The PDK used here is IHP SG13G2 with a modified .lib file: the timing, capacitance and power values were changed, while the .lef, .gds and wire RC files are unchanged. All results below are for the modified .lib, and differ from what the original PDK gives.

File: config.mk
export PLATFORM = ihp-sg13g2
export DESIGN_NAME = weight_skew_bank
export DESIGN_NICKNAME = d
export VERILOG_FILES = /design/src/rtl/weight_skew_bank_pkg.sv /design/src/rtl/weight_skew_bank_col_fifo.sv /design/src/rtl/weight_skew_bank.sv
export SDC_FILE = /design/constraint.sdc
export NUM_CORES = 1
export LEC_CHECK = 0
export ABC_AREA = 1
export BUFFER_PORTS_ARGS = -buffer_cell sg13g2_buf_2
export CORE_MARGIN = 17
export CORE_UTILIZATION = 62
export CTS_BUF_LIST = sg13g2_buf_4
export DETAILED_ROUTE_END_ITERATION = 8
export LIB_FILES = /design/modified/sg13g2_stdcell_typ_1p20V_25C.lib
export PLACE_DENSITY = 0.89
export SLEW_MARGIN = 15
export SYNTH_ARGS = -nofsm -noshare
export SYNTH_HDL_FRONTEND = slang
export SYNTH_SLANG_ARGS = --single-unit
File: constraint.sdc
create_clock -name clk -period 2.37 [get_ports clk]
set_input_delay 0.5925 -clock clk [delete_from_list [all_inputs] [get_ports clk]]
set_output_delay 0.5925 -clock clk [all_outputs]
set_load 0.05 [all_outputs]
File: src/rtl/weight_skew_bank_pkg.sv
// Shared configuration for the weight skew bank: default geometry and FSM state type.
package Config;
  localparam int sys_cols       = 4;
  localparam int W_BITWIDTH     = 8;
  localparam int w_buffer_depth = 8;

  typedef enum logic [1:0] {
    IDLE  = 2'd0,
    DRAIN = 2'd1,
    FLUSH = 2'd2,
    DONE  = 2'd3
  } wsb_state_t;
endpackage

File: src/rtl/weight_skew_bank_col_fifo.sv
// One weight column: sync FIFO with occupancy count, registered read and a
// read-pointer snapshot that is restored after a replay burst.
module wsb_col_fifo #(
  parameter int DWIDTH = 8,
  parameter int DEPTH  = 8,
  parameter int LW     = $clog2(DEPTH + 1)
) (
  input  logic              clk,
  input  logic              rst,
  input  logic              wr_en,
  input  logic [DWIDTH-1:0] wr_data,
  input  logic              rd_en,
  input  logic              keep,
  input  logic              snap,
  output logic              full,
  output logic              drop,
  output logic              rd_valid,
  output logic [DWIDTH-1:0] rd_data,
  output logic [LW-1:0]     count
);
  localparam int AW = (DEPTH > 1) ? $clog2(DEPTH) : 1;

  logic [DWIDTH-1:0] mem [DEPTH];
  logic [AW-1:0]     wr_ptr_q, wr_ptr_d;
  logic [AW-1:0]     rd_ptr_q, rd_ptr_d;
  logic [AW-1:0]     snap_ptr_q, snap_ptr_d;
  logic [LW-1:0]     count_q, count_d;
  logic              rd_valid_q, rd_valid_d;
  logic [DWIDTH-1:0] rd_data_q;
  logic              pop, wr_ok, restore;

  always_comb begin
    pop     = rd_en && !keep;
    full    = (count_q == LW'(DEPTH));
    // A full column still takes a write when the same cycle pops a word.
    wr_ok   = wr_en && (!full || pop);
    drop    = wr_en && !wr_ok;
    // First idle cycle after this column's last replay read.
    restore = keep && rd_valid_q && !rd_en;

    wr_ptr_d   = wr_ok ? wr_ptr_q + 1'b1 : wr_ptr_q;
    snap_ptr_d = snap ? rd_ptr_q : snap_ptr_q;
    rd_ptr_d   = rd_ptr_q;
    if (restore)    rd_ptr_d = snap_ptr_q;
    else if (rd_en) rd_ptr_d = rd_ptr_q + 1'b1;

    count_d = count_q;
    if (wr_ok && !pop)      count_d = count_q + 1'b1;
    else if (pop && !wr_ok) count_d = count_q - 1'b1;

    rd_valid_d = rd_en;
  end

  always_ff @(posedge clk) begin
    if (rst) begin
      wr_ptr_q   <= '0;
      rd_ptr_q   <= '0;
      snap_ptr_q <= '0;
      count_q    <= '0;
      rd_valid_q <= 1'b0;
    end else begin
      wr_ptr_q   <= wr_ptr_d;
      rd_ptr_q   <= rd_ptr_d;
      snap_ptr_q <= snap_ptr_d;
      count_q    <= count_d;
      rd_valid_q <= rd_valid_d;
    end
  end

  always_ff @(posedge clk) begin
    if (wr_ok) mem[wr_ptr_q] <= wr_data;
  end

  // Read-first: a same-cycle write to the read slot is not seen by this read.
  always_ff @(posedge clk) begin
    if (rst)        rd_data_q <= '0;
    else if (rd_en) rd_data_q <= mem[rd_ptr_q];
  end

  assign rd_valid = rd_valid_q;
  assign rd_data  = rd_data_q;
  assign count    = count_q;
endmodule

File: src/rtl/weight_skew_bank.sv
// Weight bank feeding a systolic array: per-column FIFOs drained as a burst,
// with column i delayed i cycles to produce the diagonal skew.
module weight_skew_bank
  import Config::*;
#(
  parameter int COLS   = sys_cols,
  parameter int DWIDTH = W_BITWIDTH,
  parameter int DEPTH  = w_buffer_depth,
  parameter int LW     = $clog2(DEPTH + 1)
) (
  input  logic                         clk,
  input  logic                         rst,
  input  logic [COLS-1:0]              wr_en,
  input  logic [COLS-1:0][DWIDTH-1:0]  wr_data,
  output logic [COLS-1:0]              full,
  input  logic                         start,
  input  logic [LW-1:0]                len,
  input  logic                         replay,
  output logic                         ready,
  output logic [COLS-1:0]              o_valid,
  output logic [COLS-1:0][DWIDTH-1:0]  o_data,
  output logic                         done,
  output logic                         ovf
);
  localparam int CW = (LW > $clog2(COLS + 1)) ? LW : $clog2(COLS + 1);

  wsb_state_t state_q, state_d;
  logic [CW-1:0]           cnt_q, cnt_d;
  logic                    replay_q, replay_d;
  logic                    ovf_q, ovf_d;
  logic [COLS-1:1]         skew_q, skew_d;
  logic [COLS-1:0]         rd_en, len_ok, drop;
  logic [COLS-1:0][LW-1:0] count;
  logic                    accept, drain;

  always_ff @(posedge clk) begin
    if (rst) begin
      state_q  <= IDLE;
      cnt_q    <= '0;
      replay_q <= 1'b0;
      ovf_q    <= 1'b0;
      skew_q   <= '0;
    end else begin
      state_q  <= state_d;
      cnt_q    <= cnt_d;
      replay_q <= replay_d;
      ovf_q    <= ovf_d;
      skew_q   <= skew_d;
    end
  end

  // cnt_q holds the remaining cycles of the current DRAIN or FLUSH phase minus one.
  always_comb begin
    state_d  = state_q;
    cnt_d    = cnt_q;
    replay_d = replay_q;
    case (state_q)
      IDLE: begin
        if (accept) begin
          state_d  = DRAIN;
          cnt_d    = CW'(len) - CW'(1);
          replay_d = replay;
        end
      end
      DRAIN: begin
        if (cnt_q == '0) begin
          state_d = FLUSH;
          cnt_d   = CW'(COLS - 1);
        end else begin
          cnt_d = cnt_q - 1'b1;
        end
      end
      FLUSH: begin
        if (cnt_q == '0) state_d = DONE;
        else             cnt_d   = cnt_q - 1'b1;
      end
      DONE:    state_d = IDLE;
      default: state_d = IDLE;
    endcase
  end

  always_comb begin
    ready  = (state_q == IDLE) && (len != '0) && (&len_ok);
    accept = start && ready;
    drain  = (state_q == DRAIN);
    done   = (state_q == DONE);
    ovf_d  = ovf_q | (|drop);
  end

  assign ovf = ovf_q;

  genvar gi;
  generate
    for (gi = 0; gi < COLS; gi++) begin : gen_col
      if (gi == 0) begin : gen_head
        assign rd_en[gi] = drain;
      end else begin : gen_tail
        assign rd_en[gi]  = skew_q[gi];
        assign skew_d[gi] = rd_en[gi-1];
      end

      assign len_ok[gi] = (count[gi] >= len);

      wsb_col_fifo #(
        .DWIDTH(DWIDTH),
        .DEPTH (DEPTH),
        .LW    (LW)
      ) u_fifo (
        .clk     (clk),
        .rst     (rst),
        .wr_en   (wr_en[gi]),
        .wr_data (wr_data[gi]),
        .rd_en   (rd_en[gi]),
        .keep    (replay_q),
        .snap    (accept),
        .full    (full[gi]),
        .drop    (drop[gi]),
        .rd_valid(o_valid[gi]),
        .rd_data (o_data[gi]),
        .count   (count[gi])
      );
    end
  endgenerate
endmodule

File: ihp-sg13g2_excerpts/config.mk
# Excerpt of ihp-sg13g2/config.mk
# A value set with ?= is a default, which the design's own settings replace.
export DONT_USE_CELLS += \
sg13g2_lgcp_1 \
sg13g2_sighold \
sg13g2_slgcp_1 \
sg13g2_dfrbp_2
export IO_PLACER_V ?= Metal2
export IO_PLACER_H ?= Metal3
export CORE_MARGIN ?= 17.5
export PLACE_DENSITY ?= 0.65
export MIN_ROUTING_LAYER    ?= Metal2
export MAX_ROUTING_LAYER    ?= Metal5
File: ihp-sg13g2_excerpts/tech.lef
# Excerpt of ihp-sg13g2/lef/sg13g2_tech.lef
LAYER Metal2
  TYPE ROUTING ;
  DIRECTION VERTICAL ;
  PITCH 0.48 ;
  WIDTH 0.20 ;
END Metal2
LAYER Metal3
  TYPE ROUTING ;
  DIRECTION HORIZONTAL ;
  PITCH 0.42 ;
  WIDTH 0.20 ;
END Metal3
LAYER Metal4
  TYPE ROUTING ;
  DIRECTION VERTICAL ;
  PITCH 0.48 ;
  WIDTH 0.20 ;
END Metal4
LAYER Metal5
  TYPE ROUTING ;
  DIRECTION HORIZONTAL ;
  PITCH 0.42 ;
  WIDTH 0.20 ;
END Metal5
# Excerpt of ihp-sg13g2/lef/sg13g2_stdcell.lef
SITE CoreSite
  CLASS CORE ;
  SIZE 0.48 BY 3.78 ;
END CoreSite
File: ihp-sg13g2_excerpts/setRC.tcl
# Excerpt of ihp-sg13g2/setRC.tcl
# Resistance in kohm and capacitance in pF, per um of wire. Final timing uses extracted values instead.
set_layer_rc -layer Metal2 -resistance 2.53519E-03 -capacitance 1.69121E-04
set_layer_rc -layer Metal3 -resistance 1.54329E-03 -capacitance 1.82832E-04
set_layer_rc -layer Metal4 -resistance 6.31424E-04 -capacitance 1.66454E-04
set_layer_rc -layer Metal5 -resistance 6.84051E-04 -capacitance 8.57431E-05
set_wire_rc -signal -resistance 2.07259E-03 -capacitance 1.73072E-04
set_wire_rc -clock -resistance 2.48603E-03 -capacitance 1.44812E-04
File: ihp-sg13g2_excerpts/modified/cells.lib
/* modified .lib: these are not the original PDK's values */
/* An excerpt, not the whole library; the values are the modified ones that the flow read. It holds,
   for a selection of cell families, the type with the most total area after synthesis of the first
   run. Some cells of the worst setup path after synthesis of the first run are included. Some of
   that path's arcs have their delay table, with only the index points near the path's slews and
   loads. Further tables are examples, with their first few index points only. Everything else is
   left out. */
/* /design/modified/sg13g2_stdcell_typ_1p20V_25C.lib (modified) */
library (sg13g2_stdcell_typ_1p20V_25C) {
  delay_model : table_lookup;
  capacitive_load_unit (1,pf);
  leakage_power_unit : "1pW";
  time_unit : "1ns";
  voltage_unit : "1V";
  input_threshold_pct_fall : 50;
  input_threshold_pct_rise : 50;
  nom_voltage : 1.2;
  output_threshold_pct_fall : 50;
  output_threshold_pct_rise : 50;
  slew_lower_threshold_pct_fall : 20;
  slew_lower_threshold_pct_rise : 20;
  slew_upper_threshold_pct_fall : 80;
  slew_upper_threshold_pct_rise : 80;
  power_lut_template (POWER_7x7ds1) {
    variable_1 : input_transition_time;
    variable_2 : total_output_net_capacitance;
  }
  lu_table_template (TIMING_DELAY_7x7ds1) {
    variable_1 : input_net_transition;
    variable_2 : total_output_net_capacitance;
  }
  power_lut_template (passive_POWER_7x1ds1) {
    variable_1 : input_transition_time;
  }
  cell (sg13g2_a21oi_1) {
    area : 9.072;
    cell_leakage_power : 64.1071;
    pin (Y) {
      direction : "output";
      function : "!((A1*A2)+B1)";
      max_capacitance : 0.3;
      timing () {
        related_pin : "A1";
        timing_sense : negative_unate;
        timing_type : combinational;
        cell_rise (TIMING_DELAY_7x7ds1) {
          index_1 ("0.0186, 0.0966");
          index_2 ("0.001, 0.0234, 0.039");
          values ( \
            "0.0844384, 0.321665, 0.483725", \
            "0.130766, 0.380092, 0.542914" \
          );
        }
      }
    }
    pin (A1) {
      direction : "input";
      capacitance : 0.00201933;
      rise_capacitance : 0.00200057;
      fall_capacitance : 0.00203809;
    }
    pin (A2) {
      direction : "input";
      capacitance : 0.00204316;
      rise_capacitance : 0.0020742;
      fall_capacitance : 0.00201212;
    }
    pin (B1) {
      direction : "input";
      capacitance : 0.00192845;
      rise_capacitance : 0.0019757;
      fall_capacitance : 0.00188122;
    }
  }
  cell (sg13g2_and2_1) {
    area : 9.072;
    cell_leakage_power : 60.5484;
    pin (X) {
      direction : "output";
      function : "(A*B)";
      max_capacitance : 0.3;
      timing () {
        related_pin : "A";
        timing_sense : positive_unate;
        timing_type : combinational;
        cell_rise (TIMING_DELAY_7x7ds1) {
          index_1 ("0.0186, 0.0966, 0.174");
          index_2 ("0.001, 0.0234");
          values ( \
            "0.114695, 0.233692", \
            "0.170383, 0.291064", \
            "0.206927, 0.329037" \
          );
        }
      }
    }
    pin (A) {
      direction : "input";
      capacitance : 0.00221203;
      rise_capacitance : 0.0022136;
      fall_capacitance : 0.00221044;
    }
    pin (B) {
      direction : "input";
      capacitance : 0.00220642;
      rise_capacitance : 0.00225286;
      fall_capacitance : 0.00215998;
    }
  }
  cell (sg13g2_buf_2) {
    area : 9.072;
    pin (X) {
      direction : "output";
      function : "A";
      max_capacitance : 0.6;
      timing () {
        related_pin : "A";
        timing_sense : positive_unate;
        timing_type : combinational;
        cell_fall (TIMING_DELAY_7x7ds1) {
          index_1 ("0.0186, 0.0966, 0.174");
          index_2 ("0.001, 0.0468, 0.078");
          values ( \
            "0.0946239, 0.18998, 0.244444", \
            "0.150859, 0.248231, 0.302827", \
            "0.187832, 0.288156, 0.342989" \
          );
        }
      }
    }
    pin (A) {
      direction : "input";
      capacitance : 0.00204302;
      rise_capacitance : 0.00207714;
      fall_capacitance : 0.00200891;
    }
  }
  cell (sg13g2_buf_8) {
    area : 23.5872;
    cell_leakage_power : 394.833;
    pin (X) {
      direction : "output";
      function : "A";
      max_capacitance : 2.4;
    }
    pin (A) {
      direction : "input";
      capacitance : 0.00668131;
      rise_capacitance : 0.0067929;
      fall_capacitance : 0.00656972;
    }
  }
  cell (sg13g2_dfrbpq_1) {
    area : 48.9888;
    cell_leakage_power : 239.943;
    pin (Q) {
      direction : "output";
      function : "IQ";
      max_capacitance : 0.3;
      timing () {
        related_pin : "CLK";
        timing_sense : non_unate;
        timing_type : rising_edge;
        cell_rise (TIMING_DELAY_7x7ds1) {
          index_1 ("0.0186, 0.0966");
          index_2 ("0.001, 0.0234");
          values ( \
            "0.231342, 0.327903", \
            "0.286947, 0.384359" \
          );
        }
      }
    }
    pin (CLK) {
      direction : "input";
      capacitance : 0.00191108;
      rise_capacitance : 0.00204885;
      fall_capacitance : 0.00175034;
      internal_power () {
        rise_power (passive_POWER_7x1ds1) {
          index_1 ("0.0186, 0.0966, 0.174");
          values ( \
            "0.0163493, 0.0157775, 0.0158166" \
          );
        }
      }
    }
    pin (D) {
      direction : "input";
      capacitance : 0.000979538;
      rise_capacitance : 0.000972576;
      fall_capacitance : 0.000986507;
    }
    pin (RESET_B) {
      direction : "input";
      capacitance : 0.0035098;
      rise_capacitance : 0.00351665;
      fall_capacitance : 0.00350408;
    }
    ff (IQ,IQN) {
      clear : "RESET_B'";
      clocked_on : "CLK";
      next_state : "D";
    }
  }
  cell (sg13g2_inv_1) {
    area : 5.4432;
    cell_leakage_power : 32.7617;
    pin (Y) {
      direction : "output";
      function : "!(A)";
      max_capacitance : 0.3;
    }
    pin (A) {
      direction : "input";
      capacitance : 0.00289612;
      rise_capacitance : 0.00294839;
      fall_capacitance : 0.00284387;
    }
  }
  cell (sg13g2_inv_2) {
    area : 7.2576;
    pin (Y) {
      direction : "output";
      function : "!(A)";
      max_capacitance : 0.6;
      timing () {
        related_pin : "A";
        timing_sense : negative_unate;
        timing_type : combinational;
        cell_rise (TIMING_DELAY_7x7ds1) {
          index_1 ("0.0186, 0.0966");
          index_2 ("0.001, 0.0468, 0.078");
          values ( \
            "0.0185971, 0.0876742, 0.132651", \
            "0.03501, 0.131785, 0.178565" \
          );
        }
      }
    }
    pin (A) {
      direction : "input";
      capacitance : 0.00573163;
      rise_capacitance : 0.00583416;
      fall_capacitance : 0.00562908;
    }
  }
  cell (sg13g2_mux2_1) {
    area : 18.144;
    cell_leakage_power : 115.779;
    pin (X) {
      direction : "output";
      function : "(!S*A0)+(S*A1)";
      max_capacitance : 0.3;
      timing () {
        related_pin : "A0";
        timing_sense : positive_unate;
        timing_type : combinational;
        cell_rise (TIMING_DELAY_7x7ds1) {
          index_1 ("0.0186, 0.0966");
          index_2 ("0.001, 0.0234, 0.039");
          values ( \
            "0.0769849, 0.1458, 0.189055", \
            "0.111591, 0.18073, 0.22408" \
          );
        }
      }
    }
    pin (A0) {
      direction : "input";
      capacitance : 0.0020298;
      rise_capacitance : 0.0020608;
      fall_capacitance : 0.0019988;
    }
    pin (A1) {
      direction : "input";
      capacitance : 0.00210577;
      rise_capacitance : 0.00213664;
      fall_capacitance : 0.00207489;
    }
    pin (S) {
      direction : "input";
      capacitance : 0.00368673;
      rise_capacitance : 0.00372051;
      fall_capacitance : 0.00365294;
    }
  }
  cell (sg13g2_nand2_1) {
    area : 7.2576;
    cell_leakage_power : 41.4353;
    pin (Y) {
      direction : "output";
      function : "!(A*B)";
      max_capacitance : 0.3;
      timing () {
        related_pin : "A";
        timing_sense : negative_unate;
        timing_type : combinational;
        cell_rise (TIMING_DELAY_7x7ds1) {
          index_1 ("0.0186, 0.0966");
          index_2 ("0.001, 0.0234");
          values ( \
            "0.0406652, 0.15548", \
            "0.078233, 0.231828" \
          );
        }
      }
      internal_power () {
        related_pin : "B";
        rise_power (POWER_7x7ds1) {
          index_1 ("0.0186, 0.0966");
          index_2 ("0.001, 0.0234, 0.039");
          values ( \
            "0.00266623, 0.00286789, 0.00283415", \
            "0.00245771, 0.00268182, 0.00268893" \
          );
        }
      }
    }
    pin (A) {
      direction : "input";
      capacitance : 0.00207787;
      rise_capacitance : 0.0021079;
      fall_capacitance : 0.00204784;
    }
    pin (B) {
      direction : "input";
      capacitance : 0.00214425;
      rise_capacitance : 0.00222914;
      fall_capacitance : 0.00205934;
    }
  }
  cell (sg13g2_nor2_1) {
    area : 7.2576;
    cell_leakage_power : 60.5342;
    pin (Y) {
      direction : "output";
      function : "!(A+B)";
      max_capacitance : 0.3;
      timing () {
        related_pin : "B";
        timing_sense : negative_unate;
        timing_type : combinational;
        cell_rise (TIMING_DELAY_7x7ds1) {
          index_1 ("0.0186, 0.0966");
          index_2 ("0.001, 0.0234, 0.039, 0.0648, 0.108");
          values ( \
            "0.0545833, 0.258541, 0.397285, 0.625522, 1.00783", \
            "0.0898102, 0.31291, 0.451807, 0.680923, 1.06388" \
          );
        }
      }
    }
    pin (A) {
      direction : "input";
      capacitance : 0.00218929;
      rise_capacitance : 0.00216877;
      fall_capacitance : 0.00220981;
    }
    pin (B) {
      direction : "input";
      capacitance : 0.00210172;
      rise_capacitance : 0.00215479;
      fall_capacitance : 0.00204864;
    }
  }
  cell (sg13g2_o21ai_1) {
    area : 9.072;
    cell_leakage_power : 94.98;
    pin (Y) {
      direction : "output";
      function : "!((A1+A2)*B1)";
      max_capacitance : 0.3;
      timing () {
        related_pin : "A2";
        timing_sense : negative_unate;
        timing_type : combinational;
        cell_rise (TIMING_DELAY_7x7ds1) {
          index_1 ("0.0186, 0.0966, 0.174");
          index_2 ("0.001, 0.0234");
          values ( \
            "0.0584838, 0.216364", \
            "0.0878974, 0.251992", \
            "0.108542, 0.286795" \
          );
        }
      }
      internal_power () {
        related_pin : "B1";
        rise_power (POWER_7x7ds1) {
          index_1 ("0.0186, 0.0966, 0.174");
          index_2 ("0.001, 0.0234, 0.039");
          values ( \
            "0.00222672, 0.00290197, 0.00289195", \
            "0.00202507, 0.00259164, 0.00264287", \
            "0.00222003, 0.00240144, 0.00258072" \
          );
        }
      }
    }
    pin (A1) {
      direction : "input";
      capacitance : 0.00316926;
      rise_capacitance : 0.00325633;
      fall_capacitance : 0.00308218;
    }
    pin (A2) {
      direction : "input";
      capacitance : 0.00314016;
      rise_capacitance : 0.00331589;
      fall_capacitance : 0.00296444;
    }
    pin (B1) {
      direction : "input";
      capacitance : 0.00301705;
      rise_capacitance : 0.00310164;
      fall_capacitance : 0.00293246;
    }
  }
  cell (sg13g2_or2_1) {
    area : 9.072;
    cell_leakage_power : 89.6181;
    pin (X) {
      direction : "output";
      function : "(A+B)";
      max_capacitance : 0.3;
      timing () {
        related_pin : "A";
        timing_sense : positive_unate;
        timing_type : combinational;
        cell_rise (TIMING_DELAY_7x7ds1) {
          index_1 ("0.0186, 0.0966");
          index_2 ("0.001, 0.0234");
          values ( \
            "0.0653854, 0.141916", \
            "0.108495, 0.185632" \
          );
        }
      }
    }
    pin (A) {
      direction : "input";
      capacitance : 0.00165406;
      rise_capacitance : 0.00164773;
      fall_capacitance : 0.00166039;
    }
    pin (B) {
      direction : "input";
      capacitance : 0.00153907;
      rise_capacitance : 0.0015738;
      fall_capacitance : 0.00150433;
    }
  }
  cell (sg13g2_tiehi) {
    area : 7.2576;
    cell_leakage_power : 27.2911;
    pin (L_HI) {
      direction : "output";
      function : "1";
    }
  }
  cell (sg13g2_xnor2_1) {
    area : 14.5152;
    cell_leakage_power : 97.3835;
    pin (Y) {
      direction : "output";
      function : "!(A^B)";
      max_capacitance : 0.3;
      timing () {
        related_pin : "A";
        timing_sense : non_unate;
        timing_type : combinational;
        cell_rise (TIMING_DELAY_7x7ds1) {
          index_1 ("0.0186, 0.0966, 0.174");
          index_2 ("0.001, 0.0234");
          values ( \
            "0.0609236, 0.208785", \
            "0.0917703, 0.244813", \
            "0.110933, 0.275931" \
          );
        }
      }
    }
    pin (A) {
      direction : "input";
      capacitance : 0.0053407;
      rise_capacitance : 0.00537223;
      fall_capacitance : 0.00530917;
    }
    pin (B) {
      direction : "input";
      capacitance : 0.00483389;
      rise_capacitance : 0.00485413;
      fall_capacitance : 0.00481366;
    }
  }
}
# results with the modified .lib
The excerpt's cells in the synthesized netlist of the first run
- cells by type (cell ; number ; area (um2)):
    dfrbpq_1 ; 352 ; 17244.1
    o21ai_1 ; 499 ; 4526.9
    nand2_1 ; 319 ; 2315.2
    inv_1 ; 252 ; 1371.7
    a21oi_1 ; 99 ; 898.1
    nor2_1 ; 85 ; 616.9
    buf_8 ; 26 ; 613.3
    mux2_1 ; 19 ; 344.7
    buf_2 ; 37 ; 335.7
    xnor2_1 ; 12 ; 174.2
    inv_2 ; 7 ; 50.8
    and2_1 ; 3 ; 27.2
    or2_1 ; 1 ; 9.1
    tiehi ; 1 ; 7.3
    types not in the excerpt (19) ; 294 ; 3123.8
    all cells ; 2006 ; 31658.9

Slew, load and delay along the worst setup path after synthesis of the first run
Ideal clock, no wire load.
- path kind: input to output
- arrival at the input port: 0.5925 ns
- arcs (cell ; arc ; edge in and out ; input slew (ns) ; load capacitance (pF) ; cell delay (ns) ; arrival at the output (ns)):
    buf_2 ; A to X ; fall to fall ; 0.0000 ; 0.0208 ; 0.1222 ; 0.7147
    inv_2 ; A to Y ; fall to rise ; 0.0681 ; 0.0173 ; 0.0598 ; 0.7745
    nor2_1 ; B to Y ; rise to fall ; 0.0523 ; 0.0030 ; 0.0564 ; 0.8309
    o21ai_1 ; A2 to Y ; fall to rise ; 0.0472 ; 0.0031 ; 0.0843 ; 0.9152
    o21ai_1 ; B1 to Y ; rise to fall ; 0.0715 ; 0.0020 ; 0.0497 ; 0.9649
    nor2_1 ; B to Y ; fall to rise ; 0.0397 ; 0.0030 ; 0.0823 ; 1.0472
    inv_1 ; A to Y ; rise to fall ; 0.0752 ; 0.0020 ; 0.0391 ; 1.0862
    nor2_1 ; B to Y ; fall to rise ; 0.0250 ; 0.0031 ; 0.0768 ; 1.1630
    o21ai_1 ; B1 to Y ; rise to fall ; 0.0719 ; 0.0059 ; 0.0685 ; 1.2315
    nor2_1 ; B to Y ; fall to rise ; 0.0600 ; 0.0500 ; 0.5237 ; 1.7552
- data arrival time: 1.7552 ns
- required time: 1.7775 ns
- path slack: 0.0223 ns

# results with the modified .lib
==> results of run 1 <==
cells in the final DEF, fill, tap and decap left out, drive strengths merged:
master and n:
a21o 28, a21oi 100, a221oi 29, a22oi 16, and2 3, buf 391, dfrbpq 352, inv 284
mux2 19, nand2 327, nand2b 9, nand3 27, nand3b 2, nand4 5, nor2 101, nor2b 29
nor3 19, nor4 16, o21ai 499, or2 1, tiehi 352, xnor2 12, xor2 2
routing by layer:
metal   vias up  wire [um]  track usage (%)
Metal4        4       3741           0.4014
Metal3      631      23360            16.10
Metal1     7733          -                -
Metal2     6778      32010            29.65
Metal5        -         12                0
metrics by stage:
step	setup TNS (ns)	setup WS [ns]	cells	hold WS [ns]	area, um^2
after detailed placement	-1.367	-0.1452	2466	0.3883	34530
after floorplan	0	0.02232	2357	0.3687	34210
after CTS	-0.09722	-0.09524	2588	0.1232	36130
after global routing	-1.678	-0.3502	2623	0.07608	36580
after global placement	-0.001503	-0.001503	2466	0.3865	34530
final	-0.1239	-0.1239	2623	0.1575	36580
cells by family (layout without fill, tap and decap cells):
family / Yosys count / after routing / share of synthesized area, %
simple gates: 539 / 539 / 13.59
flops: 352 / 352 / 54.47
mux: 19 / 19 / 1.089
xor+xnor: 14 / 14 / 0.6419
buf+inv: 409 / 675 / 10.00
other cells: 1 / 352 / 0.02292
compound gates: 672 / 672 / 20.18
timing repair:
item | CTS | global route
gates resized for setup | 26 | 54
setup buffers | 10 | 36
pin swaps | 6 | 17
gates cloned | 0 | 0
endpoints found under the setup margin | 8 | 138
worst max-delay path: stages (launching register included):
cell      delay, ns
dfrbpq_2       0.31
inv_1          0.08
nor2_1         0.10
nor2_1         0.08
o21ai_1        0.05
o21ai_1        0.09
nor2_2         0.10
o21ai_1        0.09
nor2_2         0.13
buf_8          0.17
report_power, final:
part | switching [mW] | internal [mW] | total (mW)
clock network | 1.18 | 1.83 | 3.01
registers | 0.342 | 14.0 | 14.3
logic | 0.944 | 0.902 | 1.85
state kept, by name, summed over array words and instances, names as in the netlist, 2 cells and up:
| name | flops |
|---|---|
| cnt_q | 4 |
| gen_col.u_fifo.count | 16 |
| gen_col.u_fifo.mem | 256 |
| gen_col.u_fifo.rd_data | 32 |
| gen_col.u_fifo.rd_ptr_q | 12 |
| gen_col.u_fifo.snap_ptr_q | 12 |
| gen_col.u_fifo.wr_ptr_q | 12 |
| skew_q | 3 |
| state_q | 2 |
layout make-up:
class	instances	area [um^2]	share of cell area, %
clock buffers	88	1277	3.492
clock inverters	24	134.3	0.3671
inverters	260	1444	3.948
multi-input cells	1244	11330	30.97
flip-flops and latches	352	17270	47.20
tie cells	352	2555	6.984
repair buffers	303	2573	7.034
how the worst max path moves through the flow:
stage                                            endpoint                        from  slack, ns
after global routing                                ready  gen_col[0].u_fifo.count[2]      -0.35
after CTS                                           ready  gen_col[3].u_fifo.count[2]       -0.1
after floorplan                                     ready                      len[2]       0.02
after detailed placement  gen_col[2].u_fifo.snap_ptr_q[0]                      len[1]      -0.15
after global placement    gen_col[2].u_fifo.snap_ptr_q[0]                      len[2]     -0.002
final                                               ready  gen_col[1].u_fifo.count[3]      -0.12
==> qor.csv, run 1 <==
stage,metric,value,unit
clock_tree,hold buffer count at cts,0,
yosys,cell taking the most area after synthesis,dfrbpq_1,
global_routing,Tot GR Track Use,11.15,%
placement,gpl congestion,0.4953,
worst_hold_path,class of the worst hold path,input pin to register,
global_routing,"Remaining Overflow, GRT",0,
yosys,Commonest cells post-synth,"o21ai_1 (499), dfrbpq_1 (352), nand2_1 (319)",
clock_tree,clk sinks,352,
yosys,Synth area leaders,"dfrbpq_1 (54%), o21ai_1 (14%), nand2_1 (7.3%)",
floorplan,full die area,67580,um^2
timing,max-slew violation count,0,
global_routing,largest net degree at the start of global routing,17,
yosys,Netlist cell types,33,
timing,fmax,0.4010,GHz
clock_tree,H-tree depth,4,
setup_path,worst-path fanout max,4,
worst_hold_path,hold-critical path depth,3,
clock_tree,clk buf depth,3,
floorplan,Rows,59,
global_routing,vias in the first global route,14880,
floorplan,total core area,50310,um^2
timing,Final setup viols,1,
job,Max-Cap Viols,0,
cells_and_area,fill count,2181,
pwr,Pwr per Cell Area,524.0,nW/um^2
yosys,Mapped Cells,2006,
timing,Worst-Margin Slew,0.5955,ns
setup_path,required time worst endpoint,1.78,ns
routing,wire per inst,22.54,um
routing,vias post-DR,15150,
routing,First-pass DRT Iterations,5,
cells_and_area,fin util,72.70,%
routing,First DRT Iteration DRCs,980,
yosys,Synth Area per Inst,15.78,um^2
run_status,outcome,finished with violations,
run_status,failing checks,"fanout limit, setup timing",
timing,Period minus WS final,2.494,ns
global_routing,antenna violations before repair,0,
clock_tree,clock buffer count from CTS,79,
timing,Worst slew margin,76.25,%
yosys,Most used DFF post-synth,dfrbpq_1,
setup_path,WP data arrival,1.90,ns
worst_hold_path,Min-Delay Endpoint,gen_col[0].u_fifo.mem[3][3],
timing,post-route setup slack,-0.1239,ns
yosys,"flops & latches, synth",352,
routing,DRC viols,0,
yosys,Yosys top cell area share,54.47,%
timing,Final Cycle Share,105.2,%
yosys,YS warnings,1,
timing,Clock Skews,0.02658,ns
floorplan,io pins,87,
floorplan,Starting Density,62.92,%
setup_path,Startpoint Class,register,
floorplan,Die W,260.0,um
clock_tree,Clock Root Buffer,buf_4,
routing,Routed WL,59120,um
yosys,synthesized area,31660,um^2
setup_path,Critical Path Sink Type,output port,
setup_path,reg2reg end,gen_col[0].u_fifo.count[3],
setup_path,critical path type,register to output port,
timing,max-fanout violation count,1,
setup_path,Worst R2R Setup Slack,0.09,ns
global_routing,first-pass GRT wire length,93560,um
clock_tree,TritonCTS clock tree,done,
setup_path,FF-to-FF path depth,12,
cells_and_area,layout cell share with drive strength beyond 1,11.36,%
timing,unrepaired setup endpoints after global routing,true,
cells_and_area,Area Overhead vs Synth,15.54,%
floorplan,number of tap instances,0,
clock_tree,"Clk Latency, worst-skew pair",0.70,ns
placement,DP Wirelength,44440,um
setup_path,Worst R2R Start,gen_col[0].u_fifo.count[0],
yosys,"Seq/Total Area, Yosys",54.47,%
pwr,Final Power,19.17,mW
yosys,most common cell in the netlist,o21ai_1,
clock_tree,clock slew at the register clock pins of the worst setup and hold paths,0.06,ns
pwr,leakage power,536.8,nW
timing,Final Hold Viols,0,
routing,via/cell ratio,5.774,
routing,Routed Antenna Nets,0,
cells_and_area,Final nets,2636,
floorplan,Die Ht,260.0,um
worst_hold_path,hold_sp,wr_data[3],
placement,IO Port Bufs,86,
cells_and_area,Antenna Cells,0,
pwr,Peak supply drop,6.379,mV
No activity file was read; power rests on OpenSTA's default activity.
==> run 2: changes to the inputs <==
==> constraint.sdc (replaced) <==
create_clock -name clk -period 2.37 [get_ports clk]
set_input_delay 0.474 -clock clk [delete_from_list [all_inputs] [get_ports clk]]
set_output_delay 0.474 -clock clk [all_outputs]
set_load 0.05 [all_outputs]
# results with the modified .lib
==> qor.csv, run 2 (synthesis results as in run 1) <==
stage,metric,value,unit
routing,DRC viols,0,
timing,max-fanout violation count,1,
cells_and_area,Largest Register,gen_col.u_fifo.mem,
routing,Routed Antenna Nets,0,
routing,vias post-DR,15190,
setup_path,critical path type,register to output port,
job,Max-Cap Viols,0,
timing,Clock Skews,0.02754,ns
routing,via/cell ratio,5.840,
floorplan,number of tap instances,0,
placement,Setup Slack @ Placement,0.06677,ns
floorplan,total core area,50310,um^2
pwr,Pwr per Cell Area,528.0,nW/um^2
floorplan,full die area,67580,um^2
timing,fmax,0.4211,GHz
timing,post-route setup slack,-0.004903,ns
cells_and_area,"commonest cells after routing, fill and taps aside","o21ai_1 (499), tiehi (352), dfrbpq_1 (339)",
timing,Final Cycle Share,100.2,%
cells_and_area,"most common cell after layout, fill and taps aside",o21ai_1,
clock_tree,Clock Root Buffer,buf_4,
pwr,Pint,16.72,mW
routing,First DRT Iteration DRCs,1213,
clock_tree,clock slew at the register clock pins of the worst setup and hold paths,0.06,ns
routing,wire per inst,22.84,um
clock_tree,"Clk Latency, worst-skew pair",0.70,ns
floorplan,io pins,87,
timing,Period minus WS final,2.375,ns
placement,Area after DPL,34430,um^2
pwr,Comb power frac,9.7,%
timing,max-slew violation count,0,
timing,Worst-Margin Slew,0.6008,ns
cells_and_area,fin util,72.34,%
pwr,Reg power frac,74.5,%
setup_path,worst-path fanout max,5,
pwr,switch share,12.99,%
floorplan,Die W,260.0,um
timing,Post-Route Setup TNS,-0.004903,ns
timing,Final setup viols,1,
setup_path,Slowest Stage Delay on Critical Path,0.34,ns
routing,First-pass DRT Iterations,5,
global_routing,antenna violations before repair,0,
setup_path,"CP delay by family, top",flip-flops,
global_routing,Tot GR Track Use,11.23,%
cells_and_area,post-route cell area,36400,um^2
clock_tree,clock buffer count from CTS,80,
setup_path,Startpoint Class,register,
cells_and_area,Final nets,2618,
timing,Final Hold Viols,0,
clock_tree,clk sinks,352,
floorplan,Rows,59,
global_routing,"Remaining Overflow, GRT",0,
cells_and_area,Antenna Cells,0,
setup_path,"Buf+Inv Stages, Crit Path",3,
run_status,outcome,finished with violations,
pwr,P_sw,2.497,mW
cells_and_area,max reg flops,256,
setup_path,WP data arrival,1.90,ns
setup_path,Worst path slowest cell,dfrbpq_2,
timing,Worst slew margin,76.04,%
cells_and_area,layout cell share with drive strength beyond 1,10.77,%
global_routing,vias in the first global route,14570,
timing,worst hold margin,0.05372,ns
cells_and_area,Area Overhead vs Synth,14.97,%
floorplan,Starting Density,62.92,%
placement,gpl congestion,0.4913,
run_status,failing checks,"fanout limit, setup timing",
setup_path,Critical Path Sink Type,output port,
global_routing,first-pass GRT wire length,93420,um
clock_tree,H-tree depth,4,
routing,Routed WL,59400,um
clock_tree,TritonCTS clock tree,done,
placement,IO Port Bufs,86,
setup_path,cells along the critical path,inv_1 > a22oi_1 > o21ai_1 > nor2_2 > inv_1 > nor2_2 > buf_8,
floorplan,Die Ht,260.0,um
setup_path,required time worst endpoint,1.90,ns
clock_tree,clk buf depth,3,
timing,unrepaired setup endpoints after global routing,true,
placement,DP Wirelength,44730,um
pwr,Peak supply drop,13.08,mV
global_routing,largest net degree at the start of global routing,17,
pwr,leakage power,539.5,nW
pwr,Clock power frac,15.9,%
worst_hold_path,class of the worst hold path,input pin to register,
[run 2: changes by cell type in the layout (fill, tap and decap cells not counted), sizes merged]
cell and change:
buf -23, dlygate4sd3 +6, inv -5
[run 2: tightest hold or removal path: stages]
cell	delay, ns
buf_2	0.10
nand2_1	0.08
o21ai_1	0.05
[run 2: final cells by class]
| cell class | instances | area (um^2) |
|---|---|---|
| Fill cell | 2202 | 13910 |
| Timing Repair Buffer | 284 | 2419 |
| Tie cell | 352 | 2555 |
| Inverter | 260 | 1439 |
| Sequential cell | 352 | 17270 |
| Clock inverter | 19 | 103.4 |
| Clock buffer | 90 | 1306 |
| Multi-Input combinational cell | 1244 | 11310 |
[run 2: path summary, 6_finish.rpt]
path / endpoint / startpoint / slack, ns / depth (start not counted)
max: ready / gen_col[3].u_fifo.count[1] / -0.005 / 7
min: gen_col[0].u_fifo.mem[3][0] / wr_data[0] / 0.05 / 3
max reg2reg: gen_col[3].u_fifo.mem[5][6] / gen_col[3].u_fifo.count[1] / 0.11 / 8
min reg2reg: gen_col[2].u_fifo.mem[6][6] / gen_col[2].u_fifo.mem[6][6] / 0.41 / 2
[run 2: timing repair]
item | CTS | global route
setup endpoints to repair | 1 | 139
endpoints found under the hold margin | 1 | 6
gates resized for setup | 20 | 43
pin swaps | 6 | 23
hold buffers | 1 | 5
setup buffers | 9 | 24
[run 2: through the flow]
| step | total power [mW] | instances |
|---|---|---|
| after floorplan | 15.78 | 2357 |
| after global placement | 16.10 | 2454 |
| after detailed placement | 16.25 | 2454 |
| after CTS | 19.14 | 2573 |
| after global routing | 19.75 | 2601 |
| final | 19.22 | 2601 |
[run 2: per-layer routing]
layer   vias to the layer above  wire (um)  global-route usage [%]
Metal1                     7687          -                       -
Metal4                        0       3997                  0.6881
Metal5                        -          0                       0
Metal3                      633      23670                   15.83
Metal2                     6871      31730                   30.05
[run 2: power groups by stage]
| stage | sequential, mW | clock (mW) | combinational [mW] |
|---|---|---|---|
| global route | 14.4 | 3.31 | 2.08 |
| floorplan | 14.4 | 0 | 1.38 |
| CTS | 14.3 | 3.05 | 1.79 |
| global placement | 14.5 | 0 | 1.63 |
| finish | 14.3 | 3.05 | 1.86 |
| detailed placement | 14.5 | 0 | 1.74 |
==> run 3: changes to the inputs <==
Settings changed: SKIP_CTS_REPAIR_TIMING from default to 1.
Clock period 2.37 ns to 2.7 ns, I/O delays scaled along.
# results with the modified .lib
==> qor.csv, run 3 (synthesis results as in run 1) <==
stage,metric,value,unit
run_status,outcome,finished with violations,
run_status,failing checks,fanout limit,
floorplan,Rows,59,
worst_hold_path,Min-Delay Endpoint,gen_col[3].u_fifo.mem[3][7],
cells_and_area,Final Non-Filler Cells,2558,
routing,Routed Antenna Nets,0,
worst_hold_path,hold_sp,wr_data[31],
global_routing,Tot GR Track Use,10.99,%
timing,Final Hold Viols,0,
timing,Post-Route Setup TNS,0,ns
cells_and_area,Final nets,2573,
pwr,P_sw,2.129,mW
pwr,leakage power,543.3,nW
routing,First DRT Iteration DRCs,960,
timing,Final Cycle Share,94.09,%
routing,vias post-DR,14910,
pwr,Reg power frac,74.8,%
timing,unrepaired setup endpoints after global routing,true,
timing,Period minus WS final,2.540,ns
clock_tree,Clock Root Buffer,buf_4,
routing,wire per inst,22.48,um
floorplan,total core area,50310,um^2
cells_and_area,Antenna Cells,0,
setup_path,worst-path fanout max,6,
floorplan,io pins,87,
timing,Final setup viols,0,
placement,DP Wirelength,44690,um
setup_path,critical path type,register to register,
worst_hold_path,class of the worst hold path,input pin to register,
clock_tree,clk sinks,352,
cells_and_area,"most common cell after layout, fill and taps aside",o21ai_1,
clock_tree,clk buf depth,3,
cells_and_area,Area Overhead vs Synth,13.21,%
worst_hold_path,hold-critical path depth,2,
timing,max-slew violation count,0,
global_routing,first-pass GRT wire length,91840,um
setup_path,Worst R2R Setup Slack,0.16,ns
timing,max-fanout violation count,1,
placement,dpl cells,2440,
setup_path,Startpoint Class,register,
global_routing,antenna violations before repair,0,
setup_path,reg2reg end,gen_col[2].u_fifo.mem[5][3],
clock_tree,clock buffer count from CTS,80,
global_routing,"Remaining Overflow, GRT",0,
cells_and_area,multi-input logic area,11250,um^2
pwr,Pwr per Cell Area,468.5,nW/um^2
cells_and_area,layout cell share with drive strength beyond 1,8.952,%
pwr,Final Power,16.79,mW
global_routing,vias in the first global route,14400,
clock_tree,TritonCTS clock tree,done,
cells_and_area,Largest Register,gen_col.u_fifo.mem,
timing,fmax,0.3937,GHz
clock_tree,H-tree depth,4,
timing,Worst slew margin,76.68,%
global_routing,largest net degree at the start of global routing,17,
cells_and_area,post-route cell area,35840,um^2
floorplan,Die W,260.0,um
floorplan,Starting Density,62.92,%
placement,Area after DPL,34320,um^2
floorplan,full die area,67580,um^2
setup_path,WP data arrival,3.03,ns
cells_and_area,Register Area,17250,um^2
job,Max-Cap Viols,0,
timing,Worst-Margin Slew,0.5848,ns
pwr,Clock power frac,16.0,%
setup_path,required time worst endpoint,3.19,ns
setup_path,Worst R2R Start,skew_q[2],
routing,First-pass DRT Iterations,5,
cells_and_area,max reg flops,256,
setup_path,Critical Path Sink Type,register,
clock_tree,clock slew at the register clock pins of the worst setup and hold paths,0.06,ns
timing,Clock Skews,0.03004,ns
cells_and_area,"commonest cells after routing, fill and taps aside","o21ai_1 (499), tiehi (352), dfrbpq_1 (350)",
routing,Routed WL,57500,um
routing,via/cell ratio,5.829,
floorplan,number of tap instances,0,
pwr,Pint,14.66,mW
pwr,Peak supply drop,10.13,mV
cells_and_area,fill count,2317,
setup_path,FF-to-FF path depth,10,
placement,gpl congestion,0.4979,
routing,DRC viols,0,
pwr,Comb power frac,9.2,%
placement,IO Port Bufs,86,
clock_tree,"Clk Latency, worst-skew pair",0.68,ns
floorplan,Die Ht,260.0,um
pwr,switch share,12.68,%
run 3: cell types whose count changed in the layout (fill, tap and decap cells not counted), moves of 4 or more:
cell,before,now
buf_1,157,145
buf_2,114,93
buf_8,5,1
dfrbpq_1,339,350
dfrbpq_2,13,2
dlygate4sd3_1,6,0
nand2_1,312,319
nand2_2,15,8
nor2_1,78,84
nor2_2,23,17
run 3: worst max path at each step:
stage | from | end | slack, ns
3_5_place_dp | skew_q[2] | gen_col[2].u_fifo.mem[1][7] | 0.25
6_report | skew_q[2] | gen_col[2].u_fifo.mem[5][3] | 0.16
5_1_grt | state_q[0] | ready | -0.07
4_1_cts | gen_col[3].u_fifo.count[2] | ready | -0.05
2_1_floorplan | len[2] | ready | 0.46
3_3_place_gp | len[1] | gen_col[3].u_fifo.snap_ptr_q[0] | 0.36
run 3: area by class of cell:
type / instances / area share (%)
Sequential cell: 352 / 48.12
Clock inverter: 19 / 0.2885
Clock buffer: 92 / 3.726
Multi-Input combinational cell: 1244 / 31.38
Inverter: 260 / 4.004
Tie cell: 352 / 7.128
Timing Repair Buffer: 239 / 5.356
run 3: stage by stage:
step	util, %	worst slack, ns	hold WS [ns]
final	71.24	0.1597	0.1035
after global routing	71.24	-0.07098	0.02066
after CTS	71.08	-0.04754	0.06700
after detailed placement	68.22	0.2459	0.3895
after global placement	68.22	0.3606	0.3851
after floorplan	-	0.4573	0.3687
run 3: power by group through the flow:
| stage | sequential (mW) | clock, mW | combinational, mW |
|---|---|---|---|
| detailed placement | 12.7 | 0 | 1.51 |
| floorplan | 12.6 | 0 | 1.21 |
| global route | 12.6 | 2.90 | 1.74 |
| global placement | 12.7 | 0 | 1.42 |
| CTS | 12.6 | 2.69 | 1.52 |
| finish | 12.6 | 2.68 | 1.55 |
run 3: metal layers:
layer / GRT usage, % / routed length (um) / vias to the layer above
Metal1: - / - / 7587
Metal3: 15.85 / 23410 / 516
Metal5: 0 / 39 / -
Metal2: 29.31 / 31010 / 6803
Metal4: 0.3058 / 3041 / 4
run 3: worst max-delay path, stage by stage, from the launching register on:
cell and delay [ns]:
dfrbpq_1 0.34, inv_1 0.14, nor2_2 0.20, inv_1 0.09, nand2_2 0.09, nand2_2 0.23, nor2_2 0.26, nand3_1 0.50
buf_1 0.32, nand2_1 0.11, o21ai_1 0.05
